===== config.mk =====
export PLATFORM = ihp-sg13g2
export DESIGN_NAME = cdb_arbiter
export DESIGN_NICKNAME = d
export VERILOG_FILES = /design/src/rtl/cdb_arbiter.sv
export SDC_FILE = /design/constraint.sdc
export NUM_CORES = 1
export LEC_CHECK = 0
export BUFFER_PORTS_ARGS = -buffer_cell sg13g2_buf_1
export CAP_MARGIN = 25
export CORE_UTILIZATION = 39
export DETAILED_ROUTE_END_ITERATION = 10
export PLACE_DENSITY_LB_ADDON = 0.1
export REMOVE_ABC_BUFFERS = 1
export SETUP_SLACK_MARGIN = 0.15
export SYNTH_ARGS = -nofsm -noshare
export SYNTH_HDL_FRONTEND = slang
export SYNTH_HIERARCHICAL = 1
export SYNTH_SLANG_ARGS = --single-unit

===== constraint.sdc =====
create_clock -name clk -period 3.39 [get_ports clk]
set_input_delay 0.678 -clock clk [delete_from_list [all_inputs] [get_ports clk]]
set_output_delay 0.678 -clock clk [all_outputs]
set_load 0.03 [all_outputs]

===== src/rtl/cdb_arbiter.sv =====
// Common data bus arbiter: three per-source result FIFOs drained round-robin,
// one winner per cycle registered onto its register-status port and the CDB.

module cdb_arbiter_chk (
  input  logic       clk,
  input  logic       rst,
  input  logic [2:0] push,
  input  logic [2:0] full,
  input  logic [2:0] en_w,
  input  logic       cdb_valid,
  input  logic [1:0] cdb_tag
);

  // Structural invariants: no write into a full FIFO, single granted port, legal tag.
  always @(posedge clk) begin
    if (rst) begin
      assert ((push & full) == 3'b000);
      assert ((en_w & (en_w - 3'b001)) == 3'b000);
      assert (cdb_valid == (en_w != 3'b000));
      assert (!cdb_valid || (cdb_tag != 2'd0));
    end
  end

endmodule

module cdb_arbiter #(
  parameter int DEPTH = 2
) (
  input  logic        clk,
  input  logic        rst,
  input  logic        rdy,
  input  logic        src0_valid,
  input  logic [4:0]  src0_addr,
  input  logic [31:0] src0_data,
  output logic        src0_ready,
  input  logic        src1_valid,
  input  logic [4:0]  src1_addr,
  input  logic [31:0] src1_data,
  output logic        src1_ready,
  input  logic        src2_valid,
  input  logic [4:0]  src2_addr,
  input  logic [31:0] src2_data,
  output logic        src2_ready,
  output logic        en_w0,
  output logic        en_w1,
  output logic        en_w2,
  output logic [4:0]  reg_write_addr0,
  output logic [4:0]  reg_write_addr1,
  output logic [4:0]  reg_write_addr2,
  output logic [31:0] write_data0,
  output logic [31:0] write_data1,
  output logic [31:0] write_data2,
  output logic        cdb_valid,
  output logic [1:0]  cdb_tag,
  output logic [4:0]  cdb_addr,
  output logic [31:0] cdb_data
);

  localparam int PW = (DEPTH > 1) ? $clog2(DEPTH) : 1;
  localparam int CW = $clog2(DEPTH + 1);
  localparam logic [CW-1:0] FULL_CNT = CW'(DEPTH);
  localparam logic [PW-1:0] LAST_PTR = PW'(DEPTH - 1);

  function automatic logic [PW-1:0] ptr_inc(input logic [PW-1:0] p);
    return (p == LAST_PTR) ? PW'(0) : p + PW'(1);
  endfunction

  logic [2:0]    in_valid;
  logic [4:0]    in_addr [3];
  logic [31:0]   in_data [3];

  logic [4:0]    mem_addr_q [3][DEPTH];
  logic [31:0]   mem_data_q [3][DEPTH];
  logic [CW-1:0] count_q [3];
  logic [CW-1:0] count_d [3];
  logic [PW-1:0] wr_ptr_q [3];
  logic [PW-1:0] wr_ptr_d [3];
  logic [PW-1:0] rd_ptr_q [3];
  logic [PW-1:0] rd_ptr_d [3];
  logic [1:0]    last_grant_q, last_grant_d;

  logic [2:0]    ready, full, nonempty, accept, push, pop;
  logic          grant_vld;
  logic [1:0]    grant_idx;
  logic [4:0]    head_addr;
  logic [31:0]   head_data;

  logic [2:0]    en_w_q, en_w_d;
  logic [4:0]    waddr_q [3];
  logic [4:0]    waddr_d [3];
  logic [31:0]   wdata_q [3];
  logic [31:0]   wdata_d [3];
  logic          cdb_valid_q, cdb_valid_d;
  logic [1:0]    cdb_tag_q, cdb_tag_d;
  logic [4:0]    cdb_addr_q, cdb_addr_d;
  logic [31:0]   cdb_data_q, cdb_data_d;

  assign in_valid = {src2_valid, src1_valid, src0_valid};
  assign in_addr[0] = src0_addr;
  assign in_addr[1] = src1_addr;
  assign in_addr[2] = src2_addr;
  assign in_data[0] = src0_data;
  assign in_data[1] = src1_data;
  assign in_data[2] = src2_data;

  // FIFO status and handshake; zero-address results are accepted but never enqueued.
  always_comb begin
    ready    = 3'b000;
    full     = 3'b000;
    nonempty = 3'b000;
    accept   = 3'b000;
    push     = 3'b000;
    for (int k = 0; k < 3; k++) begin
      ready[k]    = (count_q[k] < FULL_CNT);
      full[k]     = (count_q[k] == FULL_CNT);
      nonempty[k] = (count_q[k] != CW'(0));
      accept[k]   = in_valid[k] && ready[k] && rdy;
      push[k]     = accept[k] && (in_addr[k] != 5'd0);
    end
  end

  // Round-robin search starting one past the last granted source.
  always_comb begin
    grant_vld = 1'b1;
    grant_idx = 2'd0;
    case (last_grant_q)
      2'd0: begin
        if (nonempty[1])      grant_idx = 2'd1;
        else if (nonempty[2]) grant_idx = 2'd2;
        else if (nonempty[0]) grant_idx = 2'd0;
        else                  grant_vld = 1'b0;
      end
      2'd1: begin
        if (nonempty[2])      grant_idx = 2'd2;
        else if (nonempty[0]) grant_idx = 2'd0;
        else if (nonempty[1]) grant_idx = 2'd1;
        else                  grant_vld = 1'b0;
      end
      default: begin
        if (nonempty[0])      grant_idx = 2'd0;
        else if (nonempty[1]) grant_idx = 2'd1;
        else if (nonempty[2]) grant_idx = 2'd2;
        else                  grant_vld = 1'b0;
      end
    endcase
  end

  assign pop       = (rdy && grant_vld) ? (3'b001 << grant_idx) : 3'b000;
  assign head_addr = mem_addr_q[grant_idx][rd_ptr_q[grant_idx]];
  assign head_data = mem_data_q[grant_idx][rd_ptr_q[grant_idx]];

  // Next-state for counts and pointers; a simultaneous push and pop leaves the count unchanged.
  always_comb begin
    count_d      = count_q;
    wr_ptr_d     = wr_ptr_q;
    rd_ptr_d     = rd_ptr_q;
    last_grant_d = last_grant_q;
    for (int k = 0; k < 3; k++) begin
      if (push[k]) wr_ptr_d[k] = ptr_inc(wr_ptr_q[k]);
      else         wr_ptr_d[k] = wr_ptr_q[k];
      if (pop[k])  rd_ptr_d[k] = ptr_inc(rd_ptr_q[k]);
      else         rd_ptr_d[k] = rd_ptr_q[k];
      case ({push[k], pop[k]})
        2'b10:   count_d[k] = count_q[k] + CW'(1);
        2'b01:   count_d[k] = count_q[k] - CW'(1);
        default: count_d[k] = count_q[k];
      endcase
    end
    if (rdy && grant_vld) last_grant_d = grant_idx;
    else                  last_grant_d = last_grant_q;
  end

  // Next-state for the broadcast registers; rdy low holds everything.
  always_comb begin
    en_w_d      = en_w_q;
    waddr_d     = waddr_q;
    wdata_d     = wdata_q;
    cdb_valid_d = cdb_valid_q;
    cdb_tag_d   = cdb_tag_q;
    cdb_addr_d  = cdb_addr_q;
    cdb_data_d  = cdb_data_q;
    if (rdy) begin
      en_w_d      = 3'b000;
      cdb_valid_d = 1'b0;
      cdb_tag_d   = 2'd0;
      cdb_addr_d  = 5'd0;
      cdb_data_d  = 32'd0;
      for (int k = 0; k < 3; k++) begin
        waddr_d[k] = 5'd0;
        wdata_d[k] = 32'd0;
      end
      if (grant_vld) begin
        en_w_d[grant_idx]  = 1'b1;
        waddr_d[grant_idx] = head_addr;
        wdata_d[grant_idx] = head_data;
        cdb_valid_d        = 1'b1;
        cdb_tag_d          = grant_idx + 2'd1;
        cdb_addr_d         = head_addr;
        cdb_data_d         = head_data;
      end else begin
        cdb_valid_d = 1'b0;
      end
    end else begin
      cdb_valid_d = cdb_valid_q;
    end
  end

  // Storage array: written only on push, so it needs no reset.
  always_ff @(posedge clk) begin
    for (int k = 0; k < 3; k++) begin
      if (push[k]) begin
        mem_addr_q[k][wr_ptr_q[k]] <= in_addr[k];
        mem_data_q[k][wr_ptr_q[k]] <= in_data[k];
      end
    end
  end

  // FIFO control state; reset leaves source 0 as the first candidate.
  always_ff @(posedge clk or negedge rst) begin
    if (!rst) begin
      for (int k = 0; k < 3; k++) begin
        count_q[k]  <= CW'(0);
        wr_ptr_q[k] <= PW'(0);
        rd_ptr_q[k] <= PW'(0);
      end
      last_grant_q <= 2'd2;
    end else begin
      count_q      <= count_d;
      wr_ptr_q     <= wr_ptr_d;
      rd_ptr_q     <= rd_ptr_d;
      last_grant_q <= last_grant_d;
    end
  end

  // Registered broadcast outputs.
  always_ff @(posedge clk or negedge rst) begin
    if (!rst) begin
      en_w_q      <= 3'b000;
      cdb_valid_q <= 1'b0;
      cdb_tag_q   <= 2'd0;
      cdb_addr_q  <= 5'd0;
      cdb_data_q  <= 32'd0;
      for (int k = 0; k < 3; k++) begin
        waddr_q[k] <= 5'd0;
        wdata_q[k] <= 32'd0;
      end
    end else begin
      en_w_q      <= en_w_d;
      waddr_q     <= waddr_d;
      wdata_q     <= wdata_d;
      cdb_valid_q <= cdb_valid_d;
      cdb_tag_q   <= cdb_tag_d;
      cdb_addr_q  <= cdb_addr_d;
      cdb_data_q  <= cdb_data_d;
    end
  end

  assign src0_ready      = ready[0];
  assign src1_ready      = ready[1];
  assign src2_ready      = ready[2];
  assign en_w0           = en_w_q[0];
  assign en_w1           = en_w_q[1];
  assign en_w2           = en_w_q[2];
  assign reg_write_addr0 = waddr_q[0];
  assign reg_write_addr1 = waddr_q[1];
  assign reg_write_addr2 = waddr_q[2];
  assign write_data0     = wdata_q[0];
  assign write_data1     = wdata_q[1];
  assign write_data2     = wdata_q[2];
  assign cdb_valid       = cdb_valid_q;
  assign cdb_tag         = cdb_tag_q;
  assign cdb_addr        = cdb_addr_q;
  assign cdb_data        = cdb_data_q;

  cdb_arbiter_chk u_chk (
    .clk       (clk),
    .rst       (rst),
    .push      (push),
    .full      (full),
    .en_w      (en_w_q),
    .cdb_valid (cdb_valid_q),
    .cdb_tag   (cdb_tag_q)
  );

endmodule


---- After elaboration in Yosys (flattened, before gate mapping) ----
Memories as Yosys holds them, arrays and structs flattened.
Index checks and enable logic that the tools add are counted.
storage, ports and cells
  register bits ........................... 168
  bits in latches ......................... 0
  memory bits (writable) .................. 222
  memory bits (read-only) ................. 0
  input port bits ......................... 117
  logic and storage cells ................. 160
  memories ................................ 2
memories
  name        depth  bits a word  read ports  clocked after Yosys merged registers in  write ports  RTL line  text
  mem_data_q  3      64           1           0                                        3            73        logic [31:0] mem_data_q [3][DEPTH];
  mem_addr_q  3      10           1           0                                        3            72        logic [4:0] mem_addr_q [3][DEPTH];
operators by class
  add/sub/neg operators ................... 13
  $mul .................................... 0
  div/mod/pow operators ................... 0
  order comparisons ....................... 14
  equality and inequality tests ........... 7
  shift-type cells ........................ 1
  multiplexer cells ....................... 70
  bitwise logic cells ..................... 7
  reduce and logical (&&, ||, !) cells .... 25
operator list
  operator                                             number
  2-to-1 mux 32 bit                                    8
  2-to-1 mux 64 bit                                    3
  bitwise AND 96 bit                                   1
  demux 32 bit (select 1 bit)                          3
  2-to-1 mux 96 bit                                    1
  demux 32 bit (select 2 bit)                          1
  2-to-1 mux 5 bit                                     8
  2-to-1 mux 10 bit                                    3
  2-to-1 mux 1 bit                                     24
  case mux 2 bit (2 select lines)                      4
  bitwise AND 15 bit                                   1
  demux 5 bit (select 1 bit)                           3
  logical AND 1 bit                                    15
  2-to-1 mux 15 bit                                    1
  nonzero test 5 bit                                   3
  nonzero test 2 bit                                   6
  demux 5 bit (select 2 bit)                           1
  2-to-1 mux 2 bit                                     5
  adder 2 x 1 -> 2 bit, second input constant          4
  equality test 2 x 1 -> 1 bit, second input constant  4
  >= comparator 2 bit, second input constant           4
  NOT 1 -> 2 bit                                       4
  adder 1 bit, second input constant                   6
  equality test 2 bit, second input constant           3
  14 further kinds                                     21

---- Logic depth before layout (Yosys ltp) ----
Gate-level depths: netlist of run 1.
  depth in word-level cells ............... 15
  mapped depth ............................ 10
  gate-level depth less buffers ........... 6

---- Least setup slack after synthesis of run 1 ----
No wires, ideal clock.
  path type ............................... input to register
  from .................................... in rdy
  to ...................................... mem mem_addr_q[2][5] (netlist bit)
  library setup time ...................... 0.122 ns
  data arrival time ....................... 1.610 ns
  data required time ...................... 3.268 ns
  path slack .............................. 1.659 ns
  cell stages on the path ................. 7
  buffers on the path ..................... 4
  cells stage by stage .................... buf_1 -> and4_1 -> buf_1 -> nor2b_1 -> buf_2 -> buf_2 -> mux2_1
RTL lines
  what         RTL line  text
  from (decl)  31        input logic rdy,
  to (decl)    72

---- Worst setup path in the final report of run 1 ----
  from .................................... reg count_q[4] (netlist bit)
  to ...................................... reg wdata_q (netlist bit write_data1[14])
on the way
  cells in the longest elaborated chain, start to end .. 14
ends and longest elaborated chain
  what                                                   RTL line  text
  from (decl)                                            74        logic [CW-1:0] count_q [3];
  from (signal assigned)                                 228       count_q <= count_d;
  nonzero test 2 bit (*)                                 116       nonempty[k] = (count_q[k] != CW'(0));
  2-to-1 mux 1 bit                                       135       else if (nonempty[0]) grant_idx = 2'd0;
  2-to-1 mux 2 bit                                       134       if (nonempty[2]) grant_idx = 2'd2;
  case mux 2 bit (2 select lines)                        126       case (last_grant_q)
  NOT 2 -> 3 bit (implied by the code)                   150, 195
  binary-select mux 1 bit (select 2 bit)                 150       assign head_data = mem_data_q[grant_idx][rd_ptr_q[grant_idx]];
  2-to-1 mux 1 bit (implied by the code) (2 in series)   150
  NOT 1 -> 2 bit (implied by the code)                   150
  2-to-1 mux 32 bit (implied by the code) (3 in series)  150
  bitwise AND 96 bit (no line)                           --
  2-to-1 mux 96 bit (*)                                  192       if (grant_vld) begin
  to (signal assigned)                                   250       wdata_q <= wdata_d;
  to (decl)                                              91        logic [31:0] wdata_q [3];
Every way passes the cells marked *; elsewhere a longest branch is shown, timed or not. The select of a mux whose other input is x is not followed.
A chain may end at the register's enable or synchronous reset.

==> results of run 1 <==
## sequential cells by signal (all words and copies together), names as in the netlist
| signal | cells |
|---|---|
| mem_data_q | 192 |
| cdb_data | 32 |
| write_data0 | 32 |
| write_data1 | 32 |
| write_data2 | 32 |
| mem_addr_q | 30 |
| count_q | 6 |
| cdb_addr | 5 |
| reg_write_addr0 | 5 |
| reg_write_addr1 | 5 |
| reg_write_addr2 | 5 |
| en_w_q | 3 |
| rd_ptr_q | 3 |
| wr_ptr_q | 3 |
| cdb_tag | 2 |
| last_grant_q | 2 |
| cdb_valid | 1 |
## synthesized netlist by cell type, types with 4 or more instances
master	count
or2_1	4
xnor2_1	6
nor4_1	78
nand2_1	113
mux2_2	30
a221oi_1	151
inv_1	7
o21ai_1	234
buf_8	5
mux2_1	231
buf_4	7
dfrbpq_1	390
buf_2	66
xor2_1	5
nand2b_1	52
nor3_1	75
buf_1	92
## power by group through the flow
stage / logic [W] / registers, W / clock network, W
floorplan: 0.00478 / 0.0101 / 0
global placement: 0.00744 / 0.00992 / 0
detailed placement: 0.00756 / 0.00994 / 0
CTS: 0.00758 / 0.00990 / 0.00424
global route: 0.00834 / 0.0101 / 0.00441
finish: 0.00748 / 0.00987 / 0.00420
## logic make-up (layout without fill, tap and decap cells)
family	after synthesis	count (layout)
xor+xnor	11	11
flops	390	390
simple gates	338	338
other cells	1	222
mux	261	261
buf+inv	183	609
compound gates	388	388
## metrics by stage
stage               power, W  utilization (%)  setup slack, ns  setup TNS (ns)  hold slack (ns)
global placement      0.0174             44.3            0.834               0            0.273
finish                0.0216             47.8             1.06               0            0.285
floorplan             0.0149                -            -3.35         -502.61            0.260
detailed placement    0.0175             44.3            0.791               0            0.279
global route          0.0228             47.8            0.883               0            0.295
CTS                   0.0217             47.8             1.06               0            0.287
## worst paths after layout
| path | startpoint | endpoint | slack (ns) | cells past startpoint |
|---|---|---|---|---|
| min in group asynchronous | rst | write_data2[26]$_DFFE_PN0P_ | 0.74 | 1 |
| worst min register to register | write_data2[7]$_DFFE_PN0P_ | write_data2[7]$_DFFE_PN0P_ | 0.28 | 2 |
| worst max-delay path | count_q[4]$_DFFE_PN0P_ | write_data1[14]$_DFFE_PN0P_ | 1.06 | 12 |
| worst min-delay path | write_data2[7]$_DFFE_PN0P_ | write_data2[7]$_DFFE_PN0P_ | 0.28 | 2 |
| worst max register to register | count_q[4]$_DFFE_PN0P_ | write_data1[14]$_DFFE_PN0P_ | 1.06 | 12 |
| max in group asynchronous | rst | wr_ptr_q[1]$_DFFE_PN0P_ | 1.83 | 4 |
## worst max-delay path: stages (launching register included)
cell and delay, ns:
dfrbpq_1 0.22, or2_1 0.11, buf_1 0.20, buf_1 0.21, buf_1 0.21, buf_1 0.16
buf_1 0.14, buf_1 0.18, a221oi_1 0.13, a221oi_1 0.22, o21ai_1 0.08, mux2_2 0.20
o21ai_1 0.10
## layout make-up
cell class                 count  area, µm²
fill                        4770      43600
sequential                   390      19100
multi-input combinational    998      12300
timing repair buffer         533       3890
clock buffer                  65       2950
tie                          222       1610
inverter                      10       59.9
clock inverter                 1       7.26
## per-layer routing
| metal | vias up | GRT usage, % | wire length, µm | share of wire, % |
|---|---|---|---|---|
| Metal1 | 7254 | - | - | - |
| Metal2 | 6472 | 20.5 | 36400 | 46 |
| Metal3 | 296 | 17.5 | 40000 | 51 |
| Metal4 | 2 | 0.132 | 1880 | 2.4 |
| Metal5 | - | 0 | 7 | 0.0089 |
## placed cells by master, fill, tap and decap left out, types with 4 or more instances in the layout
master	count
a221oi_1	151
buf_1	529
buf_16	65
dfrbpq_1	390
inv_1	7
inv_2	4
mux2_1	231
mux2_2	30
nand2_1	113
nand2b_1	52
nor3_1	75
nor4_1	78
o21ai_1	234
or2_1	4
tiehi	222
xnor2_1	6
xor2_1	5
==> results.sh, run 1 <==
export IMPL_cts_hold_fix_buffers=0
export IMPL_initial_core_util_pct=39.6
export IMPL_num_vias=14000
export IMPL_cts_root_buf="buf_16"
export IMPL_synth_area_um2=33100
export IMPL_drtIter0Drc=721
export IMPL_synthFlopType="dfrbpq_1"
export IMPL_power_density_nw_per_um2=540
export IMPL_drt_wirelength_per_cell_um=35.3
export IMPL_skew_ns=0.00786
export IMPL_fmax_mhz=430
export IMPL_synth_area_leader_cell="dfrbpq_1"
export IMPL_num_rows=76
export IMPL_vias_per_cell=6.32
export IMPL_overflow=0
export IMPL_clk_latency_ns=0.29
export IMPL_cap_violations=0
export IMPL_synth_cells=1572
export IMPL_netSwitchingPower_w=0.00671
export IMPL_htreeDepth=3
export IMPL_synth_compound_area_share_pct=13.1
export IMPL_cts_resized=0
export IMPL_synth_seq_area_share_pct=57.7
export IMPL_port_buffers=273
export IMPL_hold_viol_final=0
export IMPL_grt_setup_unrepaired="no"
export IMPL_instances_no_fill=2219
export IMPL_setup_violations=0
export IMPL_dpl_instance_area_um2=37000
export IMPL_synth_seq_cells=390
export IMPL_clock_path_buffers=3
export IMPL_p_leak_nw=2970
export IMPL_n_antenna_cell=0
export IMPL_grt_pass1_wl_mm=116
export IMPL_startpoint_type="flop"
export IMPL_gp_congestion=0.494
export IMPL_drt_total_wl_mm=78.3
export IMPL_grt_use_total_pct=9.48
export IMPL_dieWidth_um=326
export IMPL_stdcell_area_um2=39900
export IMPL_syn_avg_cell_area_um2=21.1
export IMPL_die_y_um=326
export IMPL_die_area_um2=107000
export IMPL_crit_arrival_ns=2.48
export IMPL_switching_share_pct=31.1
export IMPL_synth_simple_gate_area_share_pct=9.12
export IMPL_vdd_drop_max_mv=6.69
export IMPL_core_um2=83600
export IMPL_tapCellCount=0
export IMPL_ys_warn_count=5
export IMPL_finalNetCount=2330
export IMPL_drv_fanout=0
export IMPL_netlist_area_leader_share_pct=57.7
export IMPL_drc=0
export IMPL_grt_antenna_before_repair=0
export IMPL_maxSlewHeadroom_pct=74.9
export IMPL_grt_pass1_vias=15100
export IMPL_synth_comb_area_leader="multiplexers"
export IMPL_cts_sinks=390
export IMPL_seqPwrFrac_pct=45.8
export IMPL_ios=274
export IMPL_path_max_fanout=8
export IMPL_pwr_share_clk_pct=19.5
export IMPL_cts_setup_buffers=0
export IMPL_min_period_ns=2.33
export IMPL_first_pass_iters=5
export IMPL_synthTopCellsByArea="dfrbpq_1, mux2_1, a221oi_1"
export IMPL_tightest_slew_ns=0.630
export IMPL_hp_class="reg -> reg"
export IMPL_cts_made_buffers=58
export IMPL_end_kind="flop"
export IMPL_post_route_period_util_pct=68.6
export IMPL_synth_mux_area_share_pct=14.5
export IMPL_p_int_w=0.0148
export IMPL_comb_power_share_pct=34.7
export IMPL_critPathKind="reg -> reg"
export IMPL_synth_xor_area_share_pct=0.482
export IMPL_cts_tree="built"
export IMPL_status="complete, no violations"
export IMPL_drv_slew=0
export IMPL_dpl_hpwl_mm=63.0
export IMPL_cp_required_ns=3.54
export IMPL_clk_pin_slew_ns=0.03
export IMPL_antenna_left=0
export IMPL_synth_cell_type_count=30
export IMPL_drive_gt1_share_pct=4.73
export IMPL_placed_cells=2153
export IMPL_area_growth_pct=20.6
export IMPL_grt_start_max_net_pins=9
Note: power is estimated with default switching activity, not from simulation.
==> run 2, diff against run 1 <==
==> constraint.sdc (replaced) <==
create_clock -name clk -period 2.2 [get_ports clk]
set_input_delay 0.44 -clock clk [delete_from_list [all_inputs] [get_ports clk]]
set_output_delay 0.44 -clock clk [all_outputs]
set_load 0.03 [all_outputs]
==> run 2 against run 1 <==
Compared with the run above:
- first-iteration DRC count is 29% higher
- hold slack about the same
- clock power grew 54%
==> results.sh, run 2 (synthesized netlist as in run 1, its figures left out) <==
export IMPL_status="complete, no violations"
export IMPL_grt_pass1_wl_mm=117
export IMPL_clk_latency_ns=0.29
export IMPL_drv_fanout=0
export IMPL_grt_start_max_net_pins=9
export IMPL_tapCellCount=0
export IMPL_maxSlewHeadroom_pct=72.1
export IMPL_crit_arrival_ns=2.05
export IMPL_highest_layer="Metal5"
export IMPL_finalNetCount=2356
export IMPL_wl_metal3_mm=39.4
export IMPL_cts_sinks=390
export IMPL_cts_made_buffers=58
export IMPL_final_core_utilization_pct=48.3
export IMPL_p_leak_nw=2950
export IMPL_drv_slew=0
export IMPL_dpl_hpwl_mm=63.5
export IMPL_vdd_drop_max_mv=18.3
export IMPL_core_um2=83600
export IMPL_num_vias=14100
export IMPL_wl_metal2_mm=38.7
export IMPL_hp_class="reg -> reg"
export IMPL_drtIter0Drc=933
export IMPL_clock_path_buffers=3
export IMPL_die_y_um=326
export IMPL_gp_congestion=0.498
export IMPL_skew_ns=0.00647
export IMPL_initial_core_util_pct=39.6
export IMPL_final_cell_mix="buf_1, dfrbpq_1, o21ai_1, mux2_1, tiehi"
export IMPL_fmax_mhz=527
export IMPL_clk_pin_slew_ns=0.03
export IMPL_grt_setup_unrepaired="no"
export IMPL_tightest_slew_ns=0.699
export IMPL_ios=274
export IMPL_n_antenna_cell=0
export IMPL_area_growth_pct=22.0
export IMPL_power_density_nw_per_um2=829
export IMPL_grt_antenna_before_repair=0
export IMPL_vias_per_cell=6.27
export IMPL_multi_input_area_um2=12300
export IMPL_drc=0
export IMPL_grt_pass1_vias=15200
export IMPL_mostFrequentLayoutCell="buf_1"
export IMPL_cts_root_buf="buf_16"
export IMPL_instances_no_fill=2245
export IMPL_setup_violations=0
export IMPL_seq_area_um2=19100
export IMPL_path_max_fanout=7
export IMPL_dieWidth_um=326
export IMPL_cap_violations=0
export IMPL_overflow=0
export IMPL_port_buffers=273
export IMPL_grt_use_total_pct=9.63
export IMPL_cp_required_ns=2.35
export IMPL_end_kind="flop"
export IMPL_num_rows=76
export IMPL_wl_metal4_mm=1.35
export IMPL_placed_cells=2178
export IMPL_n_fill_cell=4727
export IMPL_startpoint_type="flop"
export IMPL_critPathKind="reg -> reg"
export IMPL_drive_gt1_share_pct=6.41
export IMPL_tns_ns=0
export IMPL_whs_ns=0.284
export IMPL_die_area_um2=107000
export IMPL_first_pass_iters=4
export IMPL_drt_total_wl_mm=79.5
export IMPL_post_route_period_util_pct=86.3
export IMPL_htreeDepth=3
export IMPL_drt_wirelength_per_cell_um=35.4
export IMPL_reg2reg_setup_slack_ns=0.30
export IMPL_cts_tree="built"
export IMPL_antenna_left=0
export IMPL_largest_reg_flops=192
export IMPL_min_period_ns=1.90
export IMPL_hold_viol_final=0
==> run 2: cell types whose count changed in the layout (fill, tap and decap cells not counted), sizes merged <==
cell,delta
buf,+26
==> run 2: routing by layer <==
| metal | vias up | global-route usage, % |
|---|---|---|
| Metal5 | - | 0 |
| Metal1 | 7304 | - |
| Metal3 | 251 | 17.0 |
| Metal4 | 2 | 0.104 |
| Metal2 | 6523 | 21.8 |
==> run 2: final cells by class <==
class | instances | share of cell area, %
Clock buffer | 65 | 7.30
Clock inverter | 1 | 0.0180
Inverter | 10 | 0.148
Multi-Input combinational cell | 998 | 30.5
Sequential cell | 390 | 47.3
Tie cell | 222 | 3.99
Timing Repair Buffer | 559 | 10.7
==> run 2: metrics by stage <==
step | area [µm²] | setup WS (ns) | total power, W
6_report | 40400 | 0.302 | 0.0335
5_1_grt | 40400 | 0.168 | 0.0353
4_1_cts | 40400 | 0.178 | 0.0337
3_5_place_dp | 37400 | 0.0943 | 0.0272
3_3_place_gp | 37400 | 0.147 | 0.0269
2_1_floorplan | 33100 | -4.54 | 0.0229
==> run 2: repair_timing <==
item | CTS | global route
gates resized for setup | 1 | 5
cloned | 0 | 0
hold buffers | 0 | 0
pin swaps | 0 | 2
endpoints found under the setup margin | 4 | 58
setup buffers | 0 | 1
==> run 2: path summary, 6_finish.rpt <==
kind | startpoint | end | depth (start not counted)
max | count_q[3]$_DFFE_PN0P_ | write_data0[29]$_DFFE_PN0P_ | 9
min | cdb_data[6]$_DFFE_PN0P_ | cdb_data[6]$_DFFE_PN0P_ | 2
max reg2reg | count_q[3]$_DFFE_PN0P_ | write_data0[29]$_DFFE_PN0P_ | 9
min reg2reg | cdb_data[6]$_DFFE_PN0P_ | cdb_data[6]$_DFFE_PN0P_ | 2
max in group asynchronous | rst | write_data2[10]$_DFFE_PN0P_ | 3
min in group asynchronous | rst | write_data1[11]$_DFFE_PN0P_ | 2
==> run 2: critical path, cell delays in order (launching register included) <==
cell	delay, ns
dfrbpq_1	0.20
or2_1	0.18
buf_1	0.21
nor4_1	0.18
a221oi_1	0.07
o21ai_1	0.12
buf_2	0.16
buf_1	0.24
mux2_2	0.29
o21ai_1	0.11
==> run 2: power breakdown <==
group	switching, W	internal, W
clock network	0.00217	0.00429
registers	0.00127	0.0140
logic	0.00700	0.00476
